### src/rtl/beep_player.sv
// Note sequencer for the buzzer path: plays (period, length) notes via a loop timer.
// Optional runtime duty select enabled by defining BEEP_PLAYER_VOLUME_EN.
module beep_player #(
    parameter int unsigned TICK_DIV   = 50000,
    parameter int unsigned GAP_TICKS  = 20,
    parameter int unsigned DUTY_SHIFT = 1
) (
    input  logic        clk,
    input  logic        rst,
    input  logic        note_valid,
    output logic        note_ready,
    input  logic [31:0] note_period,
    input  logic [15:0] note_len,
    input  logic        note_last,
`ifdef BEEP_PLAYER_VOLUME_EN
    input  logic [1:0]  duty_sel,
`endif
    output logic [31:0] tmr_cnt_default,
    output logic        tmr_mode,
    output logic        tmr_ena,
    input  logic [31:0] tmr_cnt_now,
    input  logic        tmr_flag,
    output logic        beep,
    output logic        busy,
    output logic        done
);

    localparam int unsigned PW = (TICK_DIV > 1) ? $clog2(TICK_DIV) : 1;
    localparam logic [PW-1:0] LAST_PRE = PW'(TICK_DIV - 1);
    localparam logic [15:0] GAP_T = 16'(GAP_TICKS);

    typedef enum logic [1:0] {
        IDLE = 2'd0,
        PLAY = 2'd1,
        GAP  = 2'd2
    } state_t;

    state_t        state;
    logic [PW-1:0] pre;
    logic [15:0]   ticks;
    logic [31:0]   per;
    logic [15:0]   len;
    logic          last;
    logic [31:0]   thr;
    logic          beep_on;
    logic          unused_flag;

    // The timer wrap flag carries no sequencing information here.
    assign unused_flag = tmr_flag;

`ifdef BEEP_PLAYER_VOLUME_EN
    logic [1:0] duty_q;

    // High-time threshold from the per-note duty selection.
    always_comb begin
        thr = per >> ({1'b0, duty_q} + 3'd1);
        beep_on = (per >= 32'd2) && (tmr_cnt_now < thr);
    end
`else
    // High-time threshold from the fixed duty shift.
    always_comb begin
        thr = per >> DUTY_SHIFT;
        beep_on = (per >= 32'd2) && (tmr_cnt_now < thr);
    end
`endif

    // Note FSM with tick prescaler and all registered outputs.
    always_ff @(posedge clk) begin
        if (rst) begin
            state           <= IDLE;
            note_ready      <= 1'b0;
            tmr_cnt_default <= 32'd0;
            tmr_mode        <= 1'b1;
            tmr_ena         <= 1'b1;
            beep            <= 1'b0;
            busy            <= 1'b0;
            done            <= 1'b0;
            pre             <= '0;
            ticks           <= 16'd0;
            per             <= 32'd0;
            len             <= 16'd0;
            last            <= 1'b0;
`ifdef BEEP_PLAYER_VOLUME_EN
            duty_q          <= 2'd0;
`endif
        end else begin
            tmr_mode <= 1'b1;
            done     <= 1'b0;
            beep     <= (state == PLAY) && beep_on;
            unique case (state)
                IDLE: begin
                    note_ready <= 1'b1;
                    if (note_valid && note_ready) begin
                        per   <= note_period;
                        len   <= note_len;
                        last  <= note_last;
                        pre   <= '0;
                        ticks <= 16'd0;
`ifdef BEEP_PLAYER_VOLUME_EN
                        duty_q <= duty_sel;
`endif
                        if (note_len != 16'd0) begin
                            state           <= PLAY;
                            note_ready      <= 1'b0;
                            busy            <= 1'b1;
                            tmr_ena         <= 1'b0;
                            tmr_cnt_default <= note_period;
                        end else if (GAP_T != 16'd0) begin
                            state      <= GAP;
                            note_ready <= 1'b0;
                            busy       <= 1'b1;
                        end else begin
                            done <= note_last;
                        end
                    end
                end
                PLAY: begin
                    if (pre == LAST_PRE) begin
                        pre <= '0;
                        if (ticks + 16'd1 == len) begin
                            ticks   <= 16'd0;
                            tmr_ena <= 1'b1;
                            if (GAP_T != 16'd0) begin
                                state <= GAP;
                            end else begin
                                state      <= IDLE;
                                busy       <= 1'b0;
                                done       <= last;
                                note_ready <= 1'b1;
                            end
                        end else begin
                            ticks <= ticks + 16'd1;
                        end
                    end else begin
                        pre <= pre + 1'b1;
                    end
                end
                GAP: begin
                    if (pre == LAST_PRE) begin
                        pre <= '0;
                        if (ticks + 16'd1 == GAP_T) begin
                            ticks      <= 16'd0;
                            state      <= IDLE;
                            busy       <= 1'b0;
                            done       <= last;
                            note_ready <= 1'b1;
                        end else begin
                            ticks <= ticks + 16'd1;
                        end
                    end else begin
                        pre <= pre + 1'b1;
                    end
                end
                default: begin
                    state <= IDLE;
                end
            endcase
        end
    end

endmodule

### config.mk
export PLATFORM = asap7
export DESIGN_NAME = beep_player
export DESIGN_NICKNAME = d
export VERILOG_FILES = /design/src/rtl/beep_player.sv
export SDC_FILE = /design/constraint.sdc
export NUM_CORES = 1
export LEC_CHECK = 0
export ABC_AREA = 1
export BUFFER_PORTS_ARGS = -buffer_cell BUFx2_ASAP7_75t_R
export CORE_MARGIN = 2
export CORE_UTILIZATION = 50
export CORNER = BC
export DETAILED_ROUTE_END_ITERATION = 6
export PLACE_DENSITY = 0.77
export SLEW_MARGIN = 20
export SYNTH_ARGS = -nofsm -noshare
export SYNTH_HDL_FRONTEND = slang
export SYNTH_SLANG_ARGS = --single-unit
### constraint.sdc
# times in ps, capacitances in fF
create_clock -name clk -period 330 [get_ports clk]
set_input_delay 33 -clock clk [delete_from_list [all_inputs] [get_ports clk]]
set_output_delay 33 -clock clk [all_outputs]
set_load 2 [all_outputs]
Yosys cells after proc, flatten, opt, wreduce, memory -nomap -nowiden --
Cells that the tools add are included.
Word-level totals: bits in registers 120, bits of input ports 85, output and inout port bits 38, logic and storage cells 77
Operators by class: $add $sub $neg 2, $lt $le $gt $ge 2, equal/unequal tests 11, multiplexer cells 28, bitwise logic cells 3, reductions and logical operators 19
Operators with widths (number):
- 16-bit two-way mux | 6
- 16-bit one-hot mux with 3 select lines | 1
- 16-bit by 1-bit adder with 16-bit output (second input constant) | 2
- 32-bit by 2-bit greater-or-equal comparator with 1-bit output (second input constant) | 1
- 32-bit by 31-bit < comparator with 1-bit output | 1
- 16-bit one-hot mux with 2 select lines | 1
- 16-bit == test | 1
- 16-bit == test (second input constant) | 1
- 16-bit by 5-bit == test with 1-bit output (second input constant) | 1
- 16-bit nonzero test | 1
- 2-bit two-way mux | 6
- 1-bit two-way mux | 10
- 5-bit AND reduction | 2
- 2-bit != test (second input constant) | 4
- 4-bit AND reduction | 2
- 1-bit one-hot mux with 2 select lines | 3
- 2-bit one-hot mux with 3 select lines | 1
- 3-bit AND reduction | 2
- 2-bit nonzero test | 3
- 2-bit by 1-bit != test with 1-bit output (second input constant) | 2
- 2-bit AND reduction | 2
- 4-bit OR reduction | 1
- 1-bit logical AND | 3
- 1-bit NOT | 3
- other kinds (5) | 5

Depth between registers and ports, before layout --
Gate-level depths: netlist (run 1).
word-level depth 5, mapped depth 16, gate-level depth less buffers 14

Least setup slack after synthesis (run 1) --
OpenSTA, ideal clock, no wires.
path type reg-to-reg, start point reg ticks[7], end point reg ticks[14], library setup time 15.0 ps, arrival time 267.8 ps, required time 315.0 ps, path slack 47.1 ps, stages on the path, launching flop included 15, buffers on the path 1, clock period less this slack 282.9 ps, path through DFFHQNx1 > NOR2x2 > NAND2x1 > NOR2x1 > NAND2x2 > INVx2 > NOR2x2 > XOR2x2 > NOR2x1 > NAND3x1 > OAI21x1 > NAND2x2 > BUFx12f > NAND2x1 > AOI21x1
On the way: longest elaborated chain between the ends 5, elaborated cells on any way between the ends 8, those cells by class 1 x add/sub; 2 x eq/ne; 5 x mux
Ends and longest elaborated chain:
- from (decl) | RTL line 40 | logic [15:0] ticks;
- from (signal assigned) | RTL line 132 | ticks <= ticks + 16'd1;
- from (signal assigned) | RTL line 148 | ticks <= ticks + 16'd1;
- 16-bit by 1-bit adder with 16-bit output *
- 16-bit by 5-bit == test with 1-bit output or 16-bit == test (tied branches) | RTL line 141, 120
- 16-bit two-way mux (on tied branches) | RTL line 141, 120
- 16-bit two-way mux (on tied branches) | RTL line 139, 118
- 16-bit one-hot mux with 3 select lines * | RTL line 90 | unique case (state)
Every way passes the cells marked *; elsewhere a longest branch is shown, timed or not. The select of a mux whose other input is x is not followed. A chain may end at the register's enable or synchronous reset.

Worst setup path after layout (run 1) --
start point reg ticks[7], end point reg ticks[13]
The elaborated chain is that of the path after synthesis.

==> results of run 1 <==
## worst max-delay path, stage by stage (launching register included)
cell,delay (ps)
DFFHQNx1,52
NOR2x2,18
NAND2x1,23
NOR2x1,26
NAND2x2,15
INVx2,8
NOR2x2,12
XOR2x2,27
NOR2x1,9
NAND3x1,15
OAI21x1,16
NAND2x2,42
NAND2x1,14
AOI21x1,10
## placed cells by master (no fill, tap or decap), drive strengths merged, types with 2 or more instances in the layout
cell and n:
AND2 43, AND3 18, AND4 4, AND5 2, AO21 21, AO22 15
AOI21 39, BUF 243, DFFHQN 119, INV 125, MAJ 6, NAND2 108
NAND3 9, NOR2 95, NOR3 4, OA21 81, OA211 36, OAI21 20
OAI22 2, OR2 11, OR4 17, OR5 5, XNOR2 7, XOR2 17
## repair_timing
action	4_1_cts	5_1_grt
resized for setup	0	0
hold buffers	80	2
endpoints found under the setup margin	0	0
endpoints found under the hold margin	80	3
## metal layers
layer	GRT usage, %	part of all wire, %	vias up
M7	0	0	-
M4	3.23	9.9	93
M6	0	0	0
M3	14.9	46	376
M5	3.37	5.7	0
M2	17.3	39	4074
M1	-	-	3146
## state kept, by name (all words and copies together) (netlist names)
register	flops
done	1
pre	16
len	16
note_ready	1
busy	1
beep	1
ticks	16
state	2
tmr_ena	1
per	31
last	1
tmr_cnt_default	32
## power groups by stage
stage	combinational, W	sequential (W)	clock [W]
global route	0.000390	0.000641	0.000831
finish	0.000373	0.000639	0.000809
floorplan	0.000285	0.000651	0
detailed placement	0.000350	0.000655	0
CTS	0.000372	0.000639	0.000813
global placement	0.000348	0.000655	0
## cell families (layout without fill, tap and decap cells)
family,Yosys count,count (layout),synth area share (%)
other,1,1,0.0431
adder cells (fa/ha/maj),6,6,0.777
buffers and inverters,154,368,7.85
AND/OR/NAND/NOR,316,316,29.6
AO/OA/AOI/OAI,218,218,23.7
XOR/XNOR,24,24,3.81
flip-flops,119,119,34.2
## layout make-up
type	instances	area [µm²]
fillers	1055	74.1
multi-input cells	564	58.7
flip-flops and latches	119	34.7
repair buffers	214	15.9
clock buffers	29	6.47
inverters	122	5.39
well taps	104	3.03
clock inverters	3	0.306
tie cells	1	0.0437
## final timing paths
kind,slack [ps],start,cells after the start,endpoint
worst max-delay path,19,ticks[7]$_SDFFE_PP0P_,13,ticks[13]$_SDFFE_PP0P_
worst min-delay path,2,note_len[1],3,len[1]$_SDFFE_PP0P_
worst max register to register,19,ticks[7]$_SDFFE_PP0P_,13,ticks[13]$_SDFFE_PP0P_
worst min register to register,40,busy$_SDFFE_PP0P_,1,busy$_SDFFE_PP0P_
## per-stage QoR
| stage | instances | area, µm² | total power [W] | hold WS, ps | util (%) |
|---|---|---|---|---|---|
| after floorplan | 838 | 101 | 0.000936 | 35.1 | - |
| after global placement | 1042 | 112 | 0.00100 | 40.0 | 56.3 |
| after detailed placement | 1042 | 112 | 0.00100 | 39.1 | 56.3 |
| after CTS | 1154 | 124 | 0.00182 | 0.255 | 62.6 |
| after global routing | 1156 | 125 | 0.00186 | 0.172 | 62.7 |
| final | 1156 | 125 | 0.00182 | 2.33 | 62.7 |
==> qor.txt, run 1 <==
Post-Syn Nets -> 923
GRT Overall Usage -> 7.92%
WL/cell -> 1.93 µm
Power Dens Cells -> 14,600 nW/µm²
Remaining antenna violation count after routing -> 0
Most frequent cells after synthesis -> INVx1, DFFHQNx1, NAND2x1
Worst hold path class -> in2reg
Worst-Skew Late Latency -> 63 ps
Yosys Warn Count -> 1
Number of I/O pins -> 123
# rows -> 52
Syn Area/Cell -> 0.121 µm²
Fin worst setup slack -> 18.8 ps
Slew Limit Headroom -> 55.1%
Seq/Total Area, Yosys -> 34.2%
IO buf count -> 120
Final setup violation count -> 0
Clock power share -> 44.4%
CTS Buffer Depth -> 2
Kind of critical path -> reg2reg
DR pass1 iterations -> 4
# H-tree levels -> 4
Sequential power share -> 35.1%
Worst path required time -> 377 ps
Crit share post-route -> 94.3%
Die Area -> 333 µm²
Remaining DRCs -> 0
Setup crit end kind -> flop
Area Growth Syn to Fin -> 22.8%
Final Hold Fails -> 0
Cell type with the largest total area after synthesis -> DFFHQNx1
Startpoint types -> flop
Status -> finished clean
Synth top area share -> 34.2%
Peak VDD IR -> 7310 µV
Clk pin slew, worst setup/hold paths -> 11 ps
Vias per cell -> 6.65
Slew @ Worst Pin -> 144 ps
Setup Fix Bufs, Post-CTS -> 0
Wire length on M4 -> 220 µm
Share of post-route cells with drive strength above 1 -> 44.4%
M3 wire len -> 1020 µm
Total of max-cap violations -> 0
Psw -> 0.000469 W
Clock skew -> 4.63 ps
Ant. Diodes -> 0
Yosys reg bits -> 119
Final GP Congestion -> 0.565
Int Power -> 0.00135 W
Post-synth cell types -> 35
Most common cell in the netlist -> INVx1
CP max FO -> 17
Pre-CTS WS -> 24.7 ps
Die height -> 18.2 µm
Vias in the first global route -> 7,134
Switching share of total power -> 25.8%
Starting Density -> 51.0%
CTS Buf Count -> 17
Post-Route WL -> 2230 µm
Top post-synthesis cells by area -> DFFHQNx1, NAND2x1, OA21x2
CTS tree -> built
M2 WL -> 863 µm
Max Freq -> 3210 MHz
Crit path arrival time -> 359 ps
Root buffer cell -> BUFx4
Final net count -> 1,124
Fin crit period -> 311 ps
RSZ-0062 raised after global routing -> no
GR Overflow Total -> 0
Largest net degree at the start of global routing -> 73
Final TNS setup -> 0 ps
CORE AREA -> 199 µm²
CTS Sinks -> 119
Vias -> 7,689
Post-DP HPWL -> 1620 µm
Most used flip-flop cell after synthesis -> DFFHQNx1
Post-synth ARST share -> 0%
First-pass GRT wire length -> 3490 µm
Synth Cell Area -> 101 µm²
Die X-Extent -> 18.2 µm
Iter 0 DRT Violations -> 126
Mapped Cells -> 838
Static leakage -> 79.8 nW
Combinational group share of total power -> 20.5%
Slew Limit Fails -> 0
Note: power is estimated with default switching activity, not from simulation.
==> run 2: changes to the inputs <==
Settings changed: RECOVER_POWER from default to 100.
==> qor.txt, run 2 (synthesized netlist as in run 1, its figures left out) <==
Status -> finished clean (unchanged)
Clk pin slew, worst setup/hold paths -> 11 ps (about the same)
Remaining antenna violation count after routing -> 0 (unchanged)
M3 wire len -> 1020 µm (about the same)
Die X-Extent -> 18.2 µm (unchanged)
CTS tree -> built (unchanged)
Final setup violation count -> 0 (unchanged)
Critical Path Source -> state[0]$_SDFFE_PP0P_ (was ticks[7]$_SDFFE_PP0P_)
Fillers -> 1,056 (was 1,055)
Die height -> 18.2 µm (unchanged)
Total of max-cap violations -> 0 (unchanged)
CORE AREA -> 199 µm² (unchanged)
Crit path to -> per[28]$_SDFFE_PP0P_ (was ticks[13]$_SDFFE_PP0P_)
# H-tree levels -> 4 (unchanged)
Power Dens Cells -> 14,700 nW/µm² (was 14,600 nW/µm²)
Remaining DRCs -> 0 (unchanged)
Root buffer cell -> BUFx4 (unchanged)
Wire length on M4 -> 222 µm (was 220 µm)
Vias per cell -> 6.65 (about the same)
RSZ-0062 raised after global routing -> no (unchanged)
Most common cell after layout, fill and taps aside -> BUFx2 (unchanged)
CTS Buffer Depth -> 2 (unchanged)
Final core utilization -> 62.6% (was 62.7%)
Biggest regs -> tmr_cnt_default x32, per x31 (unchanged)
Startpoint types -> flop (unchanged)
Worst R2R Path Depth -> 6 (was 13)
Largest net degree at the start of global routing -> 73 (unchanged)
WL/cell -> 1.93 µm (about the same)
Most frequent cells in the layout -> BUFx2, INVx1, DFFHQNx1 (was BUFx2, DFFHQNx1, INVx1)
Area Growth Syn to Fin -> 22.7% (was 22.8%)
Reg-to-reg critical path endpoint -> per[28]$_SDFFE_PP0P_ (was ticks[13]$_SDFFE_PP0P_)
Worst hold path class -> in2reg (unchanged)
Share of post-route cells with drive strength above 1 -> 44.2% (was 44.4%)
Final TNS setup -> 0 ps (unchanged)
Final net count -> 1,124 (unchanged)
GRT Overall Usage -> 7.92% (unchanged)
Final Hold Fails -> 0 (unchanged)
Fin crit period -> 316 ps (was 311 ps)
Die Area -> 333 µm² (unchanged)
Slew @ Worst Pin -> 264 ps (was 144 ps)
Number of I/O pins -> 123 (unchanged)
Crit path arrival time -> 366 ps (was 359 ps)
DR pass1 iterations -> 4 (unchanged)
CP max FO -> 72 (was 17)
Kind of critical path -> reg2reg (unchanged)
Setup crit end kind -> flop (unchanged)
Fin cells -> 1,156 (unchanged)
M2 WL -> 862 µm (was 863 µm)
Iter 0 DRT Violations -> 118 (was 126)
Crit share post-route -> 95.6% (was 94.3%)
Number of flip-flops in the largest register -> 32 (unchanged)
Vias in the first global route -> 7,134 (unchanged)
IO buf count -> 120 (unchanged)
FF-to-FF setup slack -> 14 ps (was 19 ps)
First-pass GRT wire length -> 3490 µm (unchanged)
Post-DP HPWL -> 1620 µm (unchanged)
Max Freq -> 3170 MHz (was 3210 MHz)
Clock skew -> 4.53 ps (was 4.63 ps)
Final GP Congestion -> 0.565 (unchanged)
Reg2reg start -> state[0]$_SDFFE_PP0P_ (was ticks[7]$_SDFFE_PP0P_)
Most flops, register -> tmr_cnt_default (unchanged)
Starting Density -> 51.0% (unchanged)
Post-Route WL -> 2230 µm (about the same)
CTS Buf Count -> 17 (unchanged)
Slew Limit Fails -> 0 (unchanged)
GR Overflow Total -> 0 (unchanged)
Static leakage -> 79.5 nW (was 79.8 nW)
Slew Limit Headroom -> 17.4% (was 55.1%)
Placed Cells -> 1,042 (unchanged)
Vias -> 7,682 (was 7,689)
Peak VDD IR -> 7300 µV (was 7310 µV)
Ant. Diodes -> 0 (unchanged)
# rows -> 52 (unchanged)
Worst-Skew Late Latency -> 62 ps (was 63 ps)
Worst path required time -> 381 ps (was 377 ps)
CTS Sinks -> 119 (unchanged)
## run 2: changes by cell type in the layout (fill, tap and decap cells not counted)
cell    change
INVx1       +2
BUFx2       +4
BUFx3       -3
BUFx6f      -1
INVx2       -2
## run 2: worst min-delay path by stage
| stage | startpoint | end | slack [ps] | cells after the start |
|---|---|---|---|---|
| after floorplan | busy$_SDFFE_PP0P_ | busy$_SDFFE_PP0P_ | 35 | 1 |
| after global placement | len[12]$_SDFFE_PP0P_ | len[12]$_SDFFE_PP0P_ | 40 | 1 |
| after detailed placement | busy$_SDFFE_PP0P_ | busy$_SDFFE_PP0P_ | 39 | 1 |
| after CTS | note_period[3] | tmr_cnt_default[3]$_SDFFE_PP0P_ | 0.3 | 3 |
| after global routing | note_len[1] | len[1]$_SDFFE_PP0P_ | 0.2 | 3 |
| final | note_len[1] | len[1]$_SDFFE_PP0P_ | 2 | 3 |
## run 2: where the power goes
group          total [W]  internal [W]  switching (W)  leakage [nW]
combinational   0.000376      0.000186       0.000189          53.6
sequential      0.000639      0.000607      0.0000314          19.4
clock           0.000809      0.000560       0.000249          6.50
## run 2: layout make-up
class	count	area (µm²)	share of cell area [%]
multi-input cells	564	58.7	47.2
flip-flops and latches	119	34.7	27.9
repair buffers	214	15.8	12.7
clock buffers	29	6.47	5.20
inverters	122	5.37	4.31
well taps	104	3.03	2.44
clock inverters	3	0.306	0.246
tie cells	1	0.0437	0.0352
## run 2: routing by layer
metal / vias up / share of wire (%) / global-route usage, %
M4: 93 / 10 / 3.23
M5: 0 / 5.7 / 3.37
M1: 3146 / - / -
M6: 0 / 0 / 0
M3: 373 / 46 / 14.9
M7: - / 0 / 0
M2: 4070 / 39 / 17.3
## run 2: timing repair
action                                 CTS  global route
setup buffers                            0             0
gates resized for setup                  0             0
hold buffers                            80             2
endpoints found under the hold margin   80             3
## run 2: stage by stage
step / worst slack, ps / hold slack, ps / instance area [µm²] / power [W]
after floorplan: 47.1 / 35.1 / 101 / 0.000936
after global placement: 27.0 / 40.0 / 112 / 0.00100
after detailed placement: 24.7 / 39.1 / 112 / 0.00100
after CTS: 21.0 / 0.255 / 124 / 0.00182
after global routing: 7.53 / 0.172 / 124 / 0.00186
final: 14.5 / 2.28 / 124 / 0.00182
## run 2: critical path, cell delays in order (launching register included)
cell	delay, ps
DFFHQNx1	45
AND2x2	30
AND2x2	38
INVx1	15
BUFx2	73
NAND2x1	32
OA211x2	24
==> run 3: changes to the inputs <==
Settings changed: CTS_BUF_LIST from default to BUFx2_ASAP7_75t_R BUFx4_ASAP7_75t_R BUFx8_ASAP7_75t_R.
==> qor.txt, run 3 (synthesized netlist as in run 1, its figures left out) <==
Setup Fix Bufs, Post-CTS -> 0 (unchanged)
Slew Limit Fails -> 0 (unchanged)
Worst-Skew Late Latency -> 59 ps (was 62 ps)
Slew Limit Headroom -> 19.0% (was 17.4%)
Area Growth Syn to Fin -> 18.8% (was 22.7%)
M3 wire len -> 994 µm (was 1020 µm)
CTS Buf Count -> 17 (unchanged)
Fin area -> 120 µm² (was 124 µm²)
CTS Sinks -> 119 (unchanged)
Final Total Pwr -> 0.00153 W (was 0.00182 W)
Largest net degree at the start of global routing -> 73 (unchanged)
Post-DP HPWL -> 1620 µm (unchanged)
Power Dens Cells -> 12,700 nW/µm² (was 14,700 nW/µm²)
Max Freq -> 3180 MHz (was 3170 MHz)
Clock power share -> 34.3% (was 44.4%)
Total of max-cap violations -> 0 (unchanged)
Die height -> 18.2 µm (unchanged)
Status -> finished clean (unchanged)
Final TNS setup -> 0 ps (unchanged)
Fillers -> 1,082 (was 1,056)
Root buffer cell -> BUFx4 (unchanged)
Starting Density -> 51.0% (unchanged)
Final GP Congestion -> 0.565 (unchanged)
Biggest regs -> tmr_cnt_default x32, per x31 (unchanged)
GR Overflow Total -> 0 (unchanged)
Clk pin slew, worst setup/hold paths -> 12 ps (was 11 ps)
Die X-Extent -> 18.2 µm (unchanged)
Ant. Diodes -> 0 (unchanged)
Remaining antenna violation count after routing -> 0 (unchanged)
Final core utilization -> 60.6% (was 62.6%)
Remaining DRCs -> 0 (unchanged)
Switching share of total power -> 29.7% (was 25.7%)
# rows -> 52 (unchanged)
Iter 0 DRT Violations -> 115 (was 118)
Combinational group share of total power -> 24.1% (was 20.6%)
Die Area -> 333 µm² (unchanged)
Fin crit period -> 314 ps (was 316 ps)
CORE AREA -> 199 µm² (unchanged)
Crit path arrival time -> 361 ps (was 366 ps)
Wire length on M4 -> 207 µm (was 222 µm)
DR pass1 iterations -> 4 (unchanged)
CTS Buffer Depth -> 2 (unchanged)
Vias in the first global route -> 6,960 (was 7,134)
Clock skew -> 5.75 ps (was 4.53 ps)
Slew @ Worst Pin -> 259 ps (was 264 ps)
Crit share post-route -> 95.1% (was 95.6%)
WL/cell -> 1.93 µm (about the same)
Most common cell after layout, fill and taps aside -> BUFx2 (unchanged)
Most frequent cells in the layout -> BUFx2, INVx1, DFFHQNx1 (unchanged)
M2 WL -> 861 µm (was 862 µm)
Peak VDD IR -> 4550 µV (was 7300 µV)
Share of post-route cells with drive strength above 1 -> 43.1% (was 44.2%)
Kind of critical path -> reg2reg (unchanged)
Vias per cell -> 6.68 (was 6.65)
Hold path depth -> 3 (unchanged)
Final setup violation count -> 0 (unchanged)
CP max FO -> 72 (unchanged)
Number of I/O pins -> 123 (unchanged)
Static leakage -> 75.8 nW (was 79.5 nW)
Sequential power share -> 41.6% (was 35.0%)
Final Hold Fails -> 0 (unchanged)
First-pass GRT wire length -> 3410 µm (was 3490 µm)
Worst path required time -> 377 ps (was 381 ps)
Post-CTS Resized -> 0 (unchanged)
Final net count -> 1,103 (was 1,124)
Cts hold-fix bufs -> 46 (was 80)
Setup crit end kind -> flop (unchanged)
Worst hold path class -> in2reg (unchanged)
IO buf count -> 120 (unchanged)
RSZ-0062 raised after global routing -> no (unchanged)
Psw -> 0.000455 W (was 0.000469 W)
Placement Cell Area -> 112 µm² (unchanged)
Int Power -> 0.00108 W (was 0.00135 W)
Vias -> 7,585 (was 7,682)
Most flops, register -> tmr_cnt_default (unchanged)
CTS tree -> built (unchanged)
Number of flip-flops in the largest register -> 32 (unchanged)
Worst R2R Path Depth -> 6 (unchanged)
Post-Route WL -> 2200 µm (was 2230 µm)
GRT Overall Usage -> 7.74% (was 7.92%)
Startpoint types -> flop (unchanged)
# H-tree levels -> 4 (unchanged)
==> run 3: changes by cell type in the layout (fill, tap and decap cells not counted), sizes merged <==
| cell | delta |
|---|---|
| BUF | -29 |
| INV | +8 |
==> run 3: power by group through the flow <==
| stage | Clock [W] | Combinational, W | Sequential [W] |
|---|---|---|---|
| final | 0.000525 | 0.000370 | 0.000638 |
| after global routing | 0.000547 | 0.000386 | 0.000640 |
| after CTS | 0.000529 | 0.000364 | 0.000638 |
| after detailed placement | 0 | 0.000350 | 0.000655 |
| after global placement | 0 | 0.000348 | 0.000655 |
| after floorplan | 0 | 0.000285 | 0.000651 |
==> run 3: critical path, cell delays in order (launching register included) <==
cell and delay, ps:
DFFHQNx1 45, AND2x2 30, AND2x2 38, INVx1 15
BUFx2 73, NAND2x1 32, OA211x2 24
==> run 3: layer usage <==
layer | vias to the layer above | track usage (%) | part of all wire (%)
M7 | - | 0 | 0
M3 | 344 | 14.2 | 45
M2 | 4049 | 17.2 | 39
M4 | 88 | 3.19 | 9.4
M1 | 3104 | - | -
M6 | 0 | 0 | 0
M5 | 0 | 3.38 | 6.0
==> run 3: per-stage QoR <==
step	cells	setup slack, ps	hold slack, ps
CTS	1120	19.5	0.404
finish	1135	16.0	2.12
global route	1135	6.00	0.00120
floorplan	838	47.1	35.1
detailed placement	1042	24.7	39.1
global placement	1042	27.0	40.0
==> run 3: final timing paths <==
| check | start | end | slack, ps |
|---|---|---|---|
| min reg2reg | busy$_SDFFE_PP0P_ | busy$_SDFFE_PP0P_ | 40 |
| max | state[0]$_SDFFE_PP0P_ | per[28]$_SDFFE_PP0P_ | 16 |
| max reg2reg | state[0]$_SDFFE_PP0P_ | per[28]$_SDFFE_PP0P_ | 16 |
| min | note_period[7] | per[7]$_SDFFE_PP0P_ | 2 |
==> run 3: final cells by class <==
type	instances	area [µm²]	area share [%]
Clock buffer	21	3.50	2.90
Timing Repair Buffer	193	14.2	11.8
Tap cell	104	3.03	2.52
Sequential cell	119	34.7	28.8
Inverter	122	5.37	4.45
Clock inverter	11	0.889	0.738
Tie cell	1	0.0437	0.0363
Multi-Input combinational cell	564	58.7	48.7
